[src/rtl/prog_loader_if.sv]
// Byte-stream handshake between an image source and the loader.
interface prog_loader_if;
  logic       byte_valid;
  logic [7:0] byte_data;
  logic       byte_ready;

  modport master (
    output byte_valid,
    output byte_data,
    input  byte_ready
  );

  modport slave (
    input  byte_valid,
    input  byte_data,
    output byte_ready
  );
endinterface

[src/rtl/prog_loader.sv]
// Serial boot loader: parses a counted, XOR-checked image
// and streams its words into instruction memory.
module prog_loader #(
  parameter int          MAX_WORDS = 256,
  parameter logic [31:0] BASE_ADDR = 32'h0000_0000
) (
  input  logic          clk,
  input  logic          reset,
  prog_loader_if.slave  bus,
  output logic          imem_we,
  output logic [31:0]   imem_addr,
  output logic [31:0]   imem_wdata,
  output logic          cpu_hold,
  output logic          done,
  output logic          err
);

  typedef enum logic [2:0] {
    HDR_HI,
    HDR_LO,
    DATA,
    CSUM,
    DONE,
    ERR
  } state_t;

  state_t      state;
  logic [15:0] count;
  logic [15:0] k;
  logic [1:0]  bcnt;
  logic [23:0] part;
  logic [7:0]  csum;

  logic        accept;
  logic [7:0]  d;
  logic [15:0] n_next;
  logic [31:0] woff;
  logic        n_big;

  assign bus.byte_ready = reset &&
    (state == HDR_HI || state == HDR_LO ||
     state == DATA   || state == CSUM);

  assign accept = bus.byte_valid && bus.byte_ready;
  assign d      = bus.byte_data;
  assign n_next = {count[15:8], d};
  assign woff   = {14'b0, k, 2'b00};
  assign n_big  = {16'b0, n_next} > 32'(MAX_WORDS);

  always_ff @(posedge clk) begin
    if (!reset) begin
      state      <= HDR_HI;
      imem_we    <= 1'b0;
      imem_addr  <= BASE_ADDR;
      imem_wdata <= 32'h0;
      cpu_hold   <= 1'b1;
      done       <= 1'b0;
      err        <= 1'b0;
      count      <= 16'h0;
      k          <= 16'h0;
      bcnt       <= 2'd0;
      part       <= 24'h0;
      csum       <= 8'h0;
    end else begin
      imem_we <= 1'b0;
      if (accept) begin
        unique case (state)
          HDR_HI: begin
            count[15:8] <= d;
            csum        <= csum ^ d;
            state       <= HDR_LO;
          end
          HDR_LO: begin
            count <= n_next;
            csum  <= csum ^ d;
            if (n_next == 16'h0) begin
              state <= CSUM;
            end else if (n_big) begin
              state <= ERR;
              err   <= 1'b1;
            end else begin
              state <= DATA;
            end
          end
          DATA: begin
            csum <= csum ^ d;
            bcnt <= bcnt + 2'd1;
            if (bcnt == 2'd3) begin
              imem_we    <= 1'b1;
              imem_wdata <= {part, d};
              imem_addr  <= BASE_ADDR + woff;
              k          <= k + 16'd1;
              if ((k + 16'd1) == count)
                state <= CSUM;
            end else begin
              part <= {part[15:0], d};
            end
          end
          CSUM: begin
            if (d == csum) begin
              state    <= DONE;
              done     <= 1'b1;
              cpu_hold <= 1'b0;
            end else begin
              state <= ERR;
              err   <= 1'b1;
            end
          end
          default: ;
        endcase
      end
    end
  end

endmodule

[src/flat_wrapper.sv]
// flat-port wrapper written by rule: the top's interface ports become plain ports
module prog_loader_flat 
#(
  parameter int          MAX_WORDS = 256,
  parameter logic [31:0] BASE_ADDR = 32'h0000_0000
)
  (clk, reset, imem_we, imem_addr, imem_wdata, cpu_hold, done, err, bus_byte_valid, bus_byte_data, bus_byte_ready);
  prog_loader_if bus_i ();
  input  logic clk;
  input  logic reset;
  output logic imem_we;
  output logic [31:0] imem_addr;
  output logic [31:0] imem_wdata;
  output logic cpu_hold;
  output logic done;
  output logic err;
  input wire logic [$bits(bus_i.byte_valid)-1:0] bus_byte_valid;
  input wire logic [$bits(bus_i.byte_data)-1:0] bus_byte_data;
  output wire logic [$bits(bus_i.byte_ready)-1:0] bus_byte_ready;
  assign bus_i.byte_valid = bus_byte_valid;
  assign bus_i.byte_data = bus_byte_data;
  assign bus_byte_ready = bus_i.byte_ready;
  prog_loader #(.MAX_WORDS(MAX_WORDS), .BASE_ADDR(BASE_ADDR)) u_core (.clk(clk), .reset(reset), .bus(bus_i), .imem_we(imem_we), .imem_addr(imem_addr), .imem_wdata(imem_wdata), .cpu_hold(cpu_hold), .done(done), .err(err));
endmodule
[config.mk]
export PLATFORM = ihp-sg13g2
export DESIGN_NAME = prog_loader_flat
export DESIGN_NICKNAME = d
export VERILOG_FILES = /design/src/rtl/prog_loader_if.sv /design/src/rtl/prog_loader.sv /design/src/flat_wrapper.sv
export SDC_FILE = /design/constraint.sdc
export NUM_CORES = 1
export LEC_CHECK = 0
export BUFFER_PORTS_ARGS = -buffer_cell sg13g2_buf_2
export CAP_MARGIN = 30
export CORE_MARGIN = 30
export CORE_UTILIZATION = 28
export DETAILED_ROUTE_END_ITERATION = 16
export GPL_ROUTABILITY_DRIVEN = 0
export SETUP_SLACK_MARGIN = 0.5
export SYNTH_ARGS = -nofsm -noshare
export SYNTH_HDL_FRONTEND = slang
export SYNTH_SLANG_ARGS = --single-unit
[constraint.sdc]
create_clock -name clk -period 2.3 [get_ports clk]
set_clock_uncertainty 0.15 [all_clocks]
set_input_delay 0 -clock clk [delete_from_list [all_inputs] [get_ports clk]]
set_output_delay 0 -clock clk [all_outputs]
set_load 0.02 [all_outputs]
**Word level (Yosys, flattened, before mapping)**

Cells that the tools add are included.

- $add $sub $neg: 2
- Order comparisons: 1
- Eq/ne operators: 11
- Muxes and demuxes: 11
- Bitwise operators: 2
- Reduce and logical (&&, ||, !) cells: 20

Operators by type and width:

| operator | count |
|---|---|
| $add A16 B1 Y16 const B | 1 |
| $eq A16 B16 Y1 | 1 |
| $gt A16 B9 Y1 const B | 1 |
| $logic_not A16 Y1 | 1 |
| $mux W3 | 4 |
| $pmux W3 S4 | 1 |
| $reduce_and A3 Y1 | 4 |
| $eq A8 B8 Y1 | 1 |
| $ne A2 B2 Y1 const B | 4 |
| $reduce_and A2 Y1 | 4 |
| $xor A8 B8 Y8 | 1 |
| $eq A3 B2 Y1 const B | 2 |
| $mux W1 | 5 |
| $reduce_and A5 Y1 | 1 |
| $reduce_and A4 Y1 | 1 |
| $reduce_bool A4 Y1 | 1 |
| $eq A3 B1 Y1 const B | 1 |
| $logic_not A3 Y1 | 1 |
| $logic_or A1 B1 Y1 | 3 |
| $reduce_or A3 Y1 | 1 |
| $add A2 B1 Y2 const B | 1 |
| $eq A2 B2 Y1 const B | 1 |
| $logic_and A1 B1 Y1 | 2 |
| $ne A2 B1 Y1 const B | 1 |
| 3 further kinds | 3 |

- Register bits: 121
- Input port bits: 11
- Logic and storage cells: 60

**Longest topological paths before layout**

Gate-level depths: netlist of run 1.

- Word-level depth: 7
- Mapped depth: 11
- Gate-level depth less buffers: 7

**Least setup slack after synthesis of run 1**

Ideal clock, no wire load.

- Path type: reg2reg
- Start: register u_core.k[5]
- End: register u_core.state[0]
- Setup time: 0.119 ns
- Arrival time: 1.158 ns
- Slack: 0.873 ns
- Cell stages (with the launch flop): 9
- Buffers on the path: 2
- Cell sequence: dfrbpq_1 buf_8 nand4_1 buf_4 nor3_2 mux2_1 nor3_1 nor4_2 a21o_1

- Longest elaborated chain between the ends: 4

Ends and longest elaborated chain:

| element | RTL line | RTL |
|---|---|---|
| start, declared | prog_loader.sv:29 | `logic [15:0] k;` |
| start signal, assigned | prog_loader.sv:92 | `k <= k + 16'd1;` |
| $add A16 B1 Y16 | prog_loader.sv:93 | `if ((k + 16'd1) == count)` |
| $eq A16 B16 Y1 | prog_loader.sv:93 |  |
| $ne A2 B2 Y1 (no source line) | - |  |
| $reduce_and A4 Y1 (no source line) | - |  |
| end signal, assigned | prog_loader.sv:94 | `state <= CSUM;` |
| end signal, assigned | prog_loader.sv:101 | `state <= DONE;` |
| end signal, assigned | prog_loader.sv:105 | `state <= ERR;` |
| end, declared | prog_loader.sv:27 | `state_t state;` |

Every way passes these cells.
A chain may end at the register's enable or synchronous reset.

**Worst setup path after layout of run 1**

- Start: register u_core.k[4]
- End: register u_core.state[0]

The elaborated chain is that of the path after synthesis.

==> results of run 1 <==
[sequential cells by signal, indices dropped and copies added (netlist names)]
register and flops:
u_core.imem_wdata 32, u_core.part 24, u_core.count 16, u_core.imem_addr 16, u_core.k 16, u_core.csum 8, u_core.state 3, u_core.bcnt 2
u_core.cpu_hold 1, u_core.done 1, u_core.err 1, u_core.imem_we 1
[report_power, final]
group / switching, W / internal (W)
Combinational: 0.000120 / 0.0000692
Sequential: 0.0000184 / 0.00289
Clock: 0.000800 / 0.00207
[per-layer routing]
metal | vias to the layer above | wire length, µm
Metal5 | - | 0
Metal4 | 0 | 345
Metal3 | 70 | 10240
Metal2 | 2169 | 11450
Metal1 | 2708 | -
[layout make-up]
cell class	count	area, µm²	area share
timing repair buffer	137	1225	0.08668
inverter	56	306.6	0.02170
sequential	121	5928	0.4195
tie	137	994.3	0.07037
clock buffer	49	1504	0.1065
multi-input combinational	430	4133	0.2925
clock inverter	7	38.10	0.002697
[cell usage in the layout (no fill, tap or decap), types with 15 or more instances in the layout]
cell      Yosys  layout
inv_1        55      62
buf_16        0      16
nand2_1      61      61
buf_8         9      33
xor2_1       23      23
dfrbpq_1    121     121
tiehi         1     121
o21ai_1      76      76
a21oi_1      50      50
tielo         1      16
buf_1        47      60
nand3_1      65      65
buf_2        18      64
nor2_1       28      28
nand2b_1     45      45
xnor2_1      15      15
[repair_timing]
| action | in CTS | in global routing |
|---|---|---|
| setup buffers | 0 | 8 |
| hold endpoints to repair | 51 | 0 |
| hold buffers | 11 | 0 |
| setup endpoints to repair | 0 | 24 |
[worst register-to-register path: cells and delay by family, from the launching register on]
kind                   cells  stage delay (ps)
XOR/XNOR                   1              160
AO/OA/AOI/OAI              1              130
AND/OR/NAND/NOR            4              630
buffers and inverters      2              230
flip-flops                 1              240
[worst max-delay path by stage]
stage / end / slack [ps] / cells past startpoint
after floorplan: u_core.state[0]$_SDFFE_PN0P_ / 870 / 8
after global placement: u_core.state[0]$_SDFFE_PN0P_ / 590 / 7
after detailed placement: u_core.state[0]$_SDFFE_PN0P_ / 520 / 6
after CTS: u_core.state[0]$_SDFFE_PN0P_ / 530 / 7
after global routing: u_core.state[0]$_SDFFE_PN0P_ / 540 / 8
final: u_core.state[0]$_SDFFE_PN0P_ / 640 / 8
[kinds of logic (layout without fill, tap and decap cells)]
logic type | count (synthesis) | in the layout | share of synthesized area
mux | 1 | 1 | 0.001624
xor+xnor | 38 | 38 | 0.04938
compound gates | 137 | 137 | 0.1148
buf+inv | 135 | 249 | 0.09810
flops | 121 | 121 | 0.5306
other cells | 2 | 137 | 0.001299
simple gates | 254 | 254 | 0.2042
[through the flow]
step | utilization | setup WS (ps) | hold slack, ps | area (µm²) | std cells
after global placement | 0.3150 | 588.9 | 108.8 | 12330 | 862
final | 0.3608 | 639.3 | 125.8 | 14130 | 937
after detailed placement | 0.3150 | 523.9 | 111.5 | 12330 | 862
after global routing | 0.3608 | 543.6 | 100.3 | 14130 | 937
after floorplan | - | 872.7 | 41.80 | 12150 | 823
after CTS | 0.3589 | 526.2 | 101.6 | 14050 | 929
==> metrics.cfg, run 1 <==
[outcome]
status=complete, but fails checks
failed_checks=fanout limit

[worst_setup_path]
cpMaxStageDelayCell=nor4_1
crit_start=u_core.k[4]$_SDFFE_PN0P_
rr_worst_depth=8
slowest_delay_ps=270
cp_top_family=simple AND/OR/NAND/NOR gates
cp_data_arrival_time_ps=1770
path_class=reg -> reg
end_kind=register
cp_max_fo=6
rrSetupSlack_ps=640
cp_cell_sequence=nand4_1, buf_4, buf_1, nor4_1, xnor2_1, nand2_1, nor4_2, a21o_1
cp-start-kind=register
crit_required_ps=2400
r2r-end=u_core.state[0]$_SDFFE_PN0P_
timing.critical_path.buf_inv=2
rr_startpoint=u_core.k[4]$_SDFFE_PN0P_

[detailed_routing]
remaining_drc_errors=0
drt_pass1_iterations=4
drt_first_iter_violations=221
routedWlPerCell_um=23.51
drt_wl_total_mm=22.03
ant_nets=0
via_per_inst=5.280
vias=4947

[floorplanning]
fp.dieW_um=259.7
num_rows=52
coreArea_mm2=0.03915
fp.dieArea_mm2=0.06747
pin_count=80
die_y_um=259.7
nWellTaps=0
start_util=0.2853

[yosys]
synth_seq_cells=121
ys_top_cells_by_count=dfrbpq_1 (121), o21ai_1 (76), nand3_1 (65), nand2_1 (61), inv_1 (55)
yosysSeqAreaShare=0.5306
netlist_instances=688
yosysMostFrequentCell=dfrbpq_1
postSynthAreaPerCell_um2=16.24
syn_area_mm2=0.01117
yosys_warnings=1
netlist.area_leader.share=0.5306
synth_flop_cell=dfrbpq_1
yosys.area.top_type=dfrbpq_1
synth_cell_types=35
ys_top_cells_by_area=dfrbpq_1 (53%), o21ai_1 (6.2%), nand3_1 (5.3%)

[worst_hold_path]
hp-start=bus_byte_data[0]
whs_endpoint=u_core.count[8]$_SDFFE_PN0P_
hold_depth=4
min-delay-path-class=in -> reg

[grt]
grt_pass1_wl_mm=33.78
grt_max_degree=17
grt_pass1_vias=4993
metal2_usage=0.1023
antenna_found_initial=0
grt_use_total=0.04291
busiest_layer=Metal2
grtUsagemetal3=0.07200
overflow=0
grt_use_metal4=0.0003147

[clocking]
clock_path_buffers=3
clkSlewWorstSetupHoldPaths_ps=20
ctsResizeCount=0
clock_latency_ps=370
cts.htree.levels=5
clock-sinks=121
numCtsBuffers=49
cts_tree=done
cts_root_buf=buf_8

[pwr]
leakagePower_nw=1633
p_total_w=0.005961
powerDensity_mw_per_mm2=421.9
ir_worst_vdd_uv=6211

[sta]
drv_fanout=1
rsz0062_at_grt=false
hold_violations=0
maxSlewViolCount=0
post-route-period-util=0.7220
setup_viol=0
min_period_ps=1661
slew_headroom=0.8558
setup_tns_ps=0
worstMarginPinSlew_ps=361.7
fmax_mhz=602.2

[placement]
dp_hpwl_mm=16.67
portBuffers=63

[finish]
fillers=2510
area_growth_pct=26.47
drive_gt1_frac=0.1377
nNetsFinal=943
antenna_cells=0

[flow_run]
max_cap_viol_count=0

Note: power is estimated with default switching activity, not from simulation.
==> run 2: changes to the inputs <==
==> constraint.sdc (replaced) <==
create_clock -name clk -period 1.35 [get_ports clk]
set_clock_uncertainty 0.15 [all_clocks]
set_input_delay 0 -clock clk [delete_from_list [all_inputs] [get_ports clk]]
set_output_delay 0 -clock clk [all_outputs]
set_load 0.02 [all_outputs]
==> run 2 against run 1 <==
Net effect: the run ends with hold timing, fanout limit, setup timing unresolved; clock power up 73%; core utilization up 9.8 points; global-route usage up 0.73 points; die area unchanged; sequential power up 70%; final cell count up 13%; critical path depth down 1; register-to-register slack worse by 750 ps; first-iteration DRC count up 62%; via count up 11%; clock-buffer cell count up 1; combinational power rose to 2.7 times the previous value.
==> metrics.cfg, run 2 (synthesis results as in run 1) <==
[pwr]
powerDensity_mw_per_mm2=579.7  ; +37%
ir_worst_vdd_uv=19380  ; +210%
leakagePower_nw=1508  ; -7.7%

[worst_hold_path]
whs_endpoint=u_core.state[0]$_SDFFE_PN0P_
hold_depth=6  ; +2
hp-start=reset
min-delay-path-class=in -> reg

[grt]
antenna_found_initial=0  ; unchanged
grt_use_total=0.05019  ; +0.007286
grt_pass1_wl_mm=39.15  ; +16%
grt_pass1_vias=5651  ; +13%
grt_max_degree=17  ; unchanged
overflow=0  ; unchanged

[sta]
holdWs_ps=-41.80  ; -167.6 ps
maxSlewViolCount=0  ; unchanged
hold_violations=1  ; +1
post-route-period-util=1.085  ; +0.3626
rsz0062_at_grt=true
min_period_ps=1464  ; -196.4 ps
fmax_mhz=682.9  ; +13%
worstMarginPinSlew_ps=318.6  ; -43.06 ps
slew_headroom=0.8729  ; +0.01717
setup_viol=13  ; +13
drv_fanout=1  ; unchanged
worst_slack_ps=-114.3  ; -753.6 ps

[clocking]
clock_latency_ps=370  ; about the same
numCtsBuffers=49  ; unchanged
clock-sinks=121  ; unchanged
clock_path_buffers=3  ; unchanged
cts.htree.levels=5  ; unchanged
hold_buffers=15  ; +4
clkSlewWorstSetupHoldPaths_ps=30  ; about the same
cts_tree=done
cts_root_buf=buf_8

[detailed_routing]
drt_pass1_iterations=4  ; unchanged
routedWlPerCell_um=24.60  ; +4.6%
ant_nets=0  ; unchanged
via_per_inst=5.178  ; -1.9%
metal2Wirelength_mm=14.72  ; +29%
remaining_drc_errors=0  ; unchanged
dr_wl_metal3_mm=10.63  ; +3.8%
vias=5499  ; +11%
drt_first_iter_violations=358  ; +62%
metal4_length_um=772  ; +120%
drt_wl_total_mm=26.13  ; +19%

[finish]
fillers=2209  ; -12%
antenna_cells=0  ; unchanged
largest_reg_flops=32  ; unchanged
layout_common_cells=tiehi (121), buf_8 (108), buf_1 (103)
area_growth_pct=60.79
regMostFlops=u_core.imem_wdata
nNetsFinal=1067  ; +13%
seqCellArea_mm2=0.006009  ; +1.4%
final_cell_area_mm2=0.01796  ; +27%
final_common_cell=tiehi
drive_gt1_frac=0.3267  ; +0.1891
top_regs=u_core.imem_wdata (32), u_core.part (24)
multi_input_area_mm2=0.004569  ; +11%

[floorplanning]
pin_count=80  ; unchanged
fp.dieW_um=259.7  ; unchanged
num_rows=52  ; unchanged
die_y_um=259.7  ; unchanged
nWellTaps=0  ; unchanged
coreArea_mm2=0.03915  ; unchanged
fp.dieArea_mm2=0.06747  ; unchanged
start_util=0.2853  ; unchanged

[placement]
place_area_mm2=0.01332  ; +8.0%
dp_hpwl_mm=18.43  ; +11%
portBuffers=63  ; unchanged

[worst_setup_path]
cp_data_arrival_time_ps=1560  ; -210 ps
r2r-end=u_core.state[0]$_SDFFE_PN0P_
cpMostUsedCell=nor4_2
rr_startpoint=u_core.count[15]$_SDFFE_PN0P_
end_kind=register
cp_max_fo=2  ; -4
cp_top_family=simple AND/OR/NAND/NOR gates
cp_cell_sequence=nor4_2, nand4_1, o21ai_1, a22oi_1, buf_2, nor4_2, a21o_1
slowest_delay_ps=190  ; -80 ps
cp-start-kind=register
crit_required_ps=1450  ; -950 ps
cpMaxStageDelayCell=nor4_2
timing.critical_path.buf_inv=1  ; -1
path_class=reg -> reg
rrSetupSlack_ps=-110  ; -750 ps
rr_worst_depth=7  ; -1

[outcome]
failed_checks=hold timing, fanout limit, setup timing
status=complete, but fails checks

[flow_run]
max_cap_viol_count=0  ; unchanged

==> run 2: cell types whose count changed in the layout (fill, tap and decap cells not counted), moves of 29 or more <==
cell | previous run | this run
buf_8 | 33 | 108
dfrbpq_1 | 121 | 76
dfrbpq_2 | 0 | 45
nand2_1 | 61 | 17
nand2_2 | 0 | 44
buf_1 | 60 | 103
buf_16 | 16 | 47
a21oi_1 | 50 | 21
a21oi_2 | 1 | 30
buf_2 | 64 | 35
==> run 2: layout make-up <==
type / count / share of cell area
Clock buffer: 50 / 0.08414
Clock inverter: 7 / 0.002121
Inverter: 56 / 0.01778
Multi-Input combinational cell: 430 / 0.2543
Sequential cell: 121 / 0.3345
Tie cell: 137 / 0.05535
Timing Repair Buffer: 261 / 0.2517
==> run 2: worst max-delay path by stage <==
stage | startpoint | end | slack, ps | depth (start not counted)
after detailed placement | u_core.k[2]$_SDFFE_PN0P_ | u_core.state[0]$_SDFFE_PN0P_ | -110 | 8
after floorplan | u_core.k[0]$_SDFFE_PN0P_ | u_core.state[0]$_SDFFE_PN0P_ | -30 | 8
after CTS | u_core.k[3]$_SDFFE_PN0P_ | u_core.state[0]$_SDFFE_PN0P_ | -60 | 7
final | u_core.count[15]$_SDFFE_PN0P_ | u_core.state[0]$_SDFFE_PN0P_ | -110 | 7
after global placement | u_core.k[2]$_SDFFE_PN0P_ | u_core.state[0]$_SDFFE_PN0P_ | -130 | 8
after global routing | u_core.k[6]$_SDFFE_PN0P_ | u_core.state[0]$_SDFFE_PN0P_ | -210 | 7
==> run 2: per-stage QoR <==
| step | utilization | worst slack (ps) | std cells | TNS, ps | power (W) |
|---|---|---|---|---|---|
| 2_1_floorplan | - | -34.21 | 823 | -34.21 | 0.005250 |
| 3_3_place_gp | 0.3399 | -130.5 | 950 | -216.0 | 0.005331 |
| 3_5_place_dp | 0.3401 | -114.4 | 951 | -516.9 | 0.005336 |
| 4_1_cts | 0.4348 | -57.48 | 1044 | -57.48 | 0.01043 |
| 5_1_grt | 0.4588 | -209.2 | 1062 | -6034 | 0.01072 |
| 6_report | 0.4588 | -114.3 | 1062 | -391.3 | 0.01041 |
==> run 2: layer usage <==
layer / vias to the layer above / track usage / part of all wire
Metal1: 2972 / - / -
Metal2: 2422 / 0.1285 / 0.56
Metal3: 105 / 0.07706 / 0.41
Metal4: 0 / 0.0006294 / 0.030
Metal5: - / 0 / 0
==> run 2: power breakdown <==
part / switching (W) / internal [W]
Clock: 0.00143 / 0.00353
Combinational: 0.000277 / 0.000230
Sequential: 0.0000225 / 0.00492
Total: 0.00173 / 0.00868
==> run 2: worst reg2reg max path: stages, from the launching register on <==
cell and delay, ps:
dfrbpq_1 180, nor4_2 190, nand4_1 160, o21ai_1 140, a22oi_1 120, buf_2 100
nor4_2 150, a21o_1 150
==> run 2: repair_timing <==
item | CTS | global route
endpoints found under the hold margin | 52 | 1
setup endpoints to repair | 139 | 163
cloned | 0 | 0
pin swaps | 87 | 47
gates resized for setup | 199 | 102
setup buffers | 21 | 18
